**src/rtl/spi_final.sv**
```systemverilog
// spi_final: byte-wide, write-only SPI master transmitter (mode 0, MSB first).
// A 0->1 transition on data_av while idle launches one frame of data_in onto
// spi_mosi_out. The generated serial clock idles low and chip select is active
// low. Every output comes straight from a flop, so there are no combinational
// paths from inputs to outputs.
//
// Request semantics: data_av is a fire-and-forget strobe with no ready or
// acknowledge. Only its rising edge counts, and only while the FSM is in IDLE.
// An edge seen while a frame is in flight is consumed and dropped, not queued.
// busy is high from the cycle after launch until the FSM returns to IDLE.
// data_in is sampled only on the launching clock edge.
module spi_final #(
  parameter int DATA_W   = 8,
  parameter int HALF_DIV = 1
) (
  output logic              spi_mosi_out,
  input  logic              m_clk,
  input  logic              n_reset,
  input  logic [DATA_W-1:0] data_in,
  input  logic              data_av,
  output logic              spi_sclk_out,
  output logic              spi_cs_n_out,
  output logic              busy
);

  // One bit time is a low half and a high half of the serial clock.
  localparam int BIT_CYC = 2 * HALF_DIV;
  localparam int DIV_W   = (BIT_CYC > 1) ? $clog2(BIT_CYC) : 1;
  localparam int CNT_W   = (DATA_W > 1) ? $clog2(DATA_W) : 1;

  localparam logic [DIV_W-1:0] DIV_LAST = DIV_W'(BIT_CYC - 1);
  localparam logic [DIV_W-1:0] DIV_HALF = DIV_W'(HALF_DIV);
  localparam logic [DIV_W-1:0] DIV_ONE  = DIV_W'(1);
  localparam logic [CNT_W-1:0] CNT_TOP  = CNT_W'(DATA_W - 1);
  localparam logic [CNT_W-1:0] CNT_ONE  = CNT_W'(1);

  // Frame sequencer. The current state is visible to checkers as 'state'.
  typedef enum logic [1:0] {
    IDLE  = 2'd0,
    SHIFT = 2'd1,
    DONE  = 2'd2
  } state_t;

  state_t            state;
  logic [DATA_W-1:0] shift_reg;
  logic [CNT_W-1:0]  bit_cnt;
  logic [DIV_W-1:0]  div;
  logic              data_av_q;

  logic              av_s;
  logic              launch;
  logic [DIV_W-1:0]  div_next;

  // An unknown strobe must never start a frame, so anything but a clean 1 is 0.
  assign av_s     = (data_av === 1'b1);
  assign launch   = av_s & ~data_av_q & (state == IDLE);
  assign div_next = div + DIV_ONE;

  // Edge detector, frame sequencer and registered SPI outputs.
  // The output flops are loaded with the value the lines must show in the
  // cycle after each edge, so cs_n and the first MOSI bit appear one cycle
  // after the edge that detects the data_av rise.
  always_ff @(posedge m_clk or negedge n_reset) begin
    if (!n_reset) begin
      state        <= IDLE;
      shift_reg    <= '0;
      bit_cnt      <= '0;
      div          <= '0;
      data_av_q    <= 1'b0;
      spi_mosi_out <= 1'b0;
      spi_sclk_out <= 1'b0;
      spi_cs_n_out <= 1'b1;
      busy         <= 1'b0;
    end else begin
      // Tracks in every state so an edge arriving while busy is consumed.
      data_av_q <= av_s;

      case (state)
        IDLE: begin
          if (launch) begin
            state        <= SHIFT;
            shift_reg    <= data_in;
            bit_cnt      <= CNT_TOP;
            div          <= '0;
            spi_mosi_out <= data_in[DATA_W-1];
            spi_sclk_out <= 1'b0;
            spi_cs_n_out <= 1'b0;
            busy         <= 1'b1;
          end
        end

        SHIFT: begin
          if (div == DIV_LAST) begin
            // End of a bit time: sclk falls, and MOSI only moves here.
            spi_sclk_out <= 1'b0;
            div          <= '0;
            if (bit_cnt == '0) begin
              state        <= DONE;
              spi_cs_n_out <= 1'b1;
              spi_mosi_out <= 1'b0;
            end else begin
              shift_reg    <= shift_reg << 1;
              bit_cnt      <= bit_cnt - CNT_ONE;
              spi_mosi_out <= shift_reg[DATA_W-2];
            end
          end else begin
            // Inside a bit time: sclk is high for the second half.
            div          <= div_next;
            spi_sclk_out <= (div_next >= DIV_HALF);
          end
        end

        DONE: begin
          // One cycle of cs_n high with busy still set, so frames never abut.
          state <= IDLE;
          busy  <= 1'b0;
        end

        default: begin
          state        <= IDLE;
          spi_mosi_out <= 1'b0;
          spi_sclk_out <= 1'b0;
          spi_cs_n_out <= 1'b1;
          busy         <= 1'b0;
        end
      endcase
    end
  end

endmodule

```
**config.mk**
```make
export PLATFORM = ihp-sg13g2
export DESIGN_NAME = spi_final
export DESIGN_NICKNAME = d
export VERILOG_FILES = /design/src/rtl/spi_final.sv
export SDC_FILE = /design/constraint.sdc
export NUM_CORES = 1
export LEC_CHECK = 0
export BUFFER_PORTS_ARGS = -buffer_cell sg13g2_buf_1
export CORE_AREA = 18 18 81 84
export DETAILED_ROUTE_END_ITERATION = 6
export DIE_AREA = 0 0 99 102
export MAX_ROUTING_LAYER = Metal4
export PLACE_DENSITY = 0.63
export RECOVER_POWER = 100
export SETUP_SLACK_MARGIN = 0.5
export SLEW_MARGIN = 20
export SYNTH_ARGS = -nofsm -noshare
export SYNTH_HDL_FRONTEND = slang
export SYNTH_SLANG_ARGS = --single-unit
```
**constraint.sdc**
```tcl
create_clock -name m_clk -period 2.2 [get_ports m_clk]
set_clock_uncertainty 0.1 [all_clocks]
set_input_delay 0.33 -clock m_clk [delete_from_list [all_inputs] [get_ports m_clk]]
set_output_delay 0.33 -clock m_clk [all_outputs]
set_load 0.02 [all_outputs]
```
# --- Yosys cells after proc, flatten, opt, wreduce, memory -nomap -nowiden ---
# Index checks and enable logic that the tools add are counted.
totals:
  reg_bits: 18
  latchBits: 0
  mem_bits_rw: 0
  mem_bits_ro: 0
  inputBits: 11
  elab_cells: 60
  memories: 0
classes:
  add_sub_neg: 2
  mul: 0
  div_mod_pow: 0
  n_lt_le_gt_ge: 1
  n_eq_ne: 7
  shift: 0
  mux: 26
  n_bitwise: 5
  n_reduce_logical: 10
op_table:
  columns: ["cell", "count"]
  rows:
  - ["7-bit two-way mux", 3]
  - ["7-bit one-hot mux with 2 select lines", 1]
  - ["1-bit two-way mux", 9]
  - ["3-bit two-way mux", 3]
  - ["1-bit one-hot mux with 3 select lines", 3]
  - ["2-bit != test (second input constant)", 4]
  - ["4-bit AND reduction", 2]
  - ["2-bit two-way mux", 3]
  - ["3-bit one-hot mux with 2 select lines", 1]
  - ["2-bit AND reduction", 3]
  - ["3-bit AND reduction", 2]
  - ["1-bit one-hot mux with 2 select lines", 2]
  - ["2-bit one-hot mux with 2 select lines", 1]
  - ["3-bit zero test", 1]
  - ["1-bit NOT", 3]
  - ["3-bit by 1-bit subtractor with 3-bit output (second input constant)", 1]
  - ["1-bit AND", 2]
  - ["2-bit by 1-bit == test with 1-bit output (second input constant)", 1]
  - ["2-bit == test (second input constant)", 1]
  - ["2-bit zero test", 1]
  - ["2-bit nonzero test", 1]
  - ["1-bit adder (second input constant)", 1]
  - ["1-bit case equality test (second input constant)", 1]
  - ["1-bit >= comparator (second input constant)", 1]

# --- Longest topological paths before layout ---
depth:
  word_depth: 5
  depth_mapped: 5

# --- Least setup slack after synthesis ---
# No wires, ideal clock.
synth_timing:
  kind: "input port to flip-flop"
  start: "input data_av"
  end: "register shift_reg[1]"
  setup_ns: 0.122
  arrival_time_ns: 0.950
  required_time_ns: 1.978
  path_slack_ns: 1.028
  stages: 5
  n_path_buf: 1
  path_cell_list: "nor2b_1 nand2_1 a22oi_1 buf_4 mux2_1"
synth_between:
  elab_chain_len: 5
synth_lines:
  columns: ["element", "line", "source"]
  rows:
  - ["start, declared", "20", "input logic data_av,"]
  - ["1-bit case equality test", "55", "assign av_s = (data_av === 1'b1);"]
  - ["1-bit AND (2 in a row)", "56", "assign launch = av_s & ~data_av_q & (state == IDLE);"]
  - ["2-bit != test (no line)", null, null]
  - ["4-bit AND reduction (no line)", null, null]
  - ["end signal, assigned", "82", "shift_reg <= data_in;"]
  - ["end signal, assigned", "102", "shift_reg <= shift_reg << 1;"]
  - ["end, declared", "45", "logic [DATA_W-1:0] shift_reg;"]
# No other way between the ends.
# A chain may end at the register's enable or synchronous reset.

# --- Worst setup path in the final report ---
layout_timing:
  start: "register state[0]"
  end: "register shift_reg[2]"
layout_between:
  elab_chain_len: 4
layout_lines:
  columns: ["element", "line", "source"]
  rows:
  - ["start, declared", "44", "state_t state;"]
  - ["start signal, assigned", "65", "state <= IDLE;"]
  - ["start signal, assigned", "81", "state <= SHIFT;"]
  - ["start signal, assigned", "98", "state <= DONE;"]
  - ["2-bit zero test", "56, 78", null]
  - ["1-bit AND", "56", null]
  - ["2-bit != test (no line)", null, null]
  - ["4-bit AND reduction (no line)", null, null]
# Several ways; a longest one is shown, not always the timed one.

==> flow_summary.yaml <==
cells_and_area:
  largest_register_ff_count: 7
  drive_gt1_share_pct: 7.22
  area_growth_pct: 9.77
  final.fill_count: 252
  antenna_cells_inserted: 0
  final_nets: 108
power:
  vdd.ir_drop.worst_mv: 5.77
  static-leakage-power_uw: 0.154
  pwr-share-comb_pct: 34.9
  power.clock.fraction_pct: 9.2
  p_int_uw: 948
  netSwitchingPower_uw: 347
  power-per-cell-area_nw_per_um2: 785
  pwr-share-seq_pct: 55.9
  netSwitchingFraction_pct: 26.8
drt:
  route.vias.total: 588
  detail_route.drc_violations: 0
  drt_pre_antenna_iters: 4
  via_count_normalized_by_instance_count: 6.06
  wl_metal3_um: 1050
  drt.antenna.violating_nets: 0
  metal4_wirelength_um: 51
  detail_route.wirelength_um: 2340
  drtIter0Drc: 56
  wl_metal2_um: 1240
  routed_wire_length_per_instance_um: 24.1
setup_path:
  cp.arrival_ns: 1.59
  start_kind: "register"
  worst-path-max-fanout: 8
  timing.critical_path.required_ns: 2.18
  cp-end-kind: "register"
  setup.worst_path.class: "reg -> reg"
sta:
  setup-tns-final_ns: 0
  final-hold-violation-count: 0
  final_period_minus_worst_setup_slack_ns: 1.62
  setup_repair_after_global_routing_missed_its_margin: "no"
  relSlewSlack_pct: 82.3
  fmax_ghz: 0.619
  timing_worst_slew_pin_value_ns: 0.443
  hold_slack_ns: 0.146
  min_period_over_period_pct: 73.4
  maxSlewViolCount: 0
  fanout_violations: 0
  finalSetupViolCount: 0
die:
  nWellTaps: 0
  floorplan.rows: 17
  floorplan.die.height_um: 102
  die_x_um: 99
  starting_utilization_of_the_core_area_pct: 37.5
  die_area_um2: 10100
  standard_cell_core_area_um2: 4010
  floorplan.io_pins: 15
clock_tree:
  cts-root-buf: "buf_2"
  clkLatencyLatePin_ns: 0.19
  tritoncts.num_buffers: 5
  clk_path_buf_depth: 2
  clk_transition_reported_paths_ns: 0.06
  clock_tree.htree_level_count: 2
  cts_tree: "built"
  ctsResizeCount: 0
  post_cts_hold_buffer_count: 0
  cts_setup_buffers: 0
  clock_sinks: 18
global_routing:
  grt_util_all_layers_pct: 5.03
  initial_antenna_violation_count: 0
  via_count_of_the_first_global_routing_pass: 642
  total_congestion_overflow_after_global_routing: 0
  wire_length_of_the_first_global_routing_pass_um: 3860
  grt_start_max_net_pins: 9
logic_synthesis:
  dominant_combinational_cell_family_by_area_after_synthesis: "multiplexers"
  post_synth_mux_area_share_pct: 15.8
  synthesis.area_per_instance_um2: 19.8
  syn-cell-area_um2: 1500
  synth_top_flop_cell: "dfrbpq_1"
  synth_simple_gate_area_share_pct: 12.3
  yosysWarningCount: 1
  ys_types: 19
  compound_gate_portion_of_the_synthesized_area_pct: 9.65
  synthesis.nets: 87
  sequential_to_total_area_share_from_yosys_stat_pct: 58.6
  synth_cells: 76
  synth.ff_latch_count: 18
  synth_xor_xnor_area_share_pct: 0
place:
  gp_routability_congestion: 0.581
  detailed_place_hpwl_um: 1750
  place.port_buffers: 14
job:
  drv.max_cap_violation_count: 0
min_path:
  timing.hold.worst.class: "in -> reg"
outcome:
  status: "finished clean"
-- layout make-up --
type	instances	area [µm²]	share of cell area, %
clock inverters	2	10.9	0.659
clock buffers	5	45.4	2.75
flip-flops and latches	18	882	53.4
repair buffers	16	116	7.03
multi-input cells	50	564	34.2
inverters	6	32.7	1.98
-- layout by cell type (no fill, tap or decap) --
cell type and instances:
a21oi_1 1, mux2_1 12, a221oi_1 1, nor2b_1 3
mux2_2 1, nand2b_1 4, nand3_1 1, dfrbpq_1 18
o21ai_1 11, buf_2 5, or2_2 1, or2_1 1
buf_1 16, inv_1 8, nor2_1 2, nand2_1 9
and2_1 1, a22oi_1 2
-- final timing paths --
kind,from,endpoint,slack [ns],cells past startpoint
max in group asynchronous,n_reset,spi_cs_n_out,1.45,2
worst min register to register,spi_cs_n_out,spi_cs_n_out,0.19,2
worst min-delay path,data_av,data_av_q,0.15,1
worst max-delay path,state[0],shift_reg[2],0.58,4
min in group asynchronous,n_reset,bit_cnt[1],0.25,1
worst max register to register,state[0],shift_reg[2],0.58,4
-- critical path, cell delays in order (launching register included) --
cell and delay [ns]:
dfrbpq_1 0.25, nor2b_1 0.26, o21ai_1 0.23, a22oi_1 0.42, mux2_1 0.25
-- cell families after synthesis --
logic type | count (synthesis)
and+or+nand+nor | 22
DFF | 18
AOI/OAI and AO/OA | 15
muxes | 13
buffers and inverters | 8
-- Yosys cell counts, types with 2 or more instances --
cell | number | area [µm²]
nand2_1 | 9 | 65.3
nand2b_1 | 4 | 36.3
nor2b_1 | 2 | 18.1
inv_1 | 6 | 32.7
o21ai_1 | 11 | 99.8
nor2_1 | 2 | 14.5
a22oi_1 | 2 | 21.7
mux2_1 | 12 | 218
dfrbpq_1 | 18 | 882
-- through the flow --
| step | instances | setup WS, ns | area, µm² | total power (µW) | utilization (%) |
|---|---|---|---|---|---|
| 2_1_floorplan | 76 | 1.03 | 1500 | 1100 | - |
| 3_3_place_gp | 90 | 0.658 | 1600 | 1170 | 39.9 |
| 3_5_place_dp | 90 | 0.590 | 1600 | 1190 | 39.9 |
| 4_1_cts | 97 | 0.681 | 1650 | 1300 | 41.3 |
| 5_1_grt | 97 | 0.466 | 1650 | 1380 | 41.2 |
| 6_report | 97 | 0.584 | 1650 | 1300 | 41.2 |
-- power groups by stage --
stage	registers, µW	logic (µW)	clock network (µW)
floorplan	728	375	0
global placement	729	442	0
detailed placement	731	457	0
CTS	726	459	120
global route	736	503	137
finish	724	452	120
-- metal layers --
layer	vias up	share of wire, %	global-route usage, %
Metal3	19	45	5.54
Metal4	0	2.2	0
Metal5	-	0	-
Metal2	258	53	9.40
Metal1	311	-	-
Power figures use the tool's default switching activity.
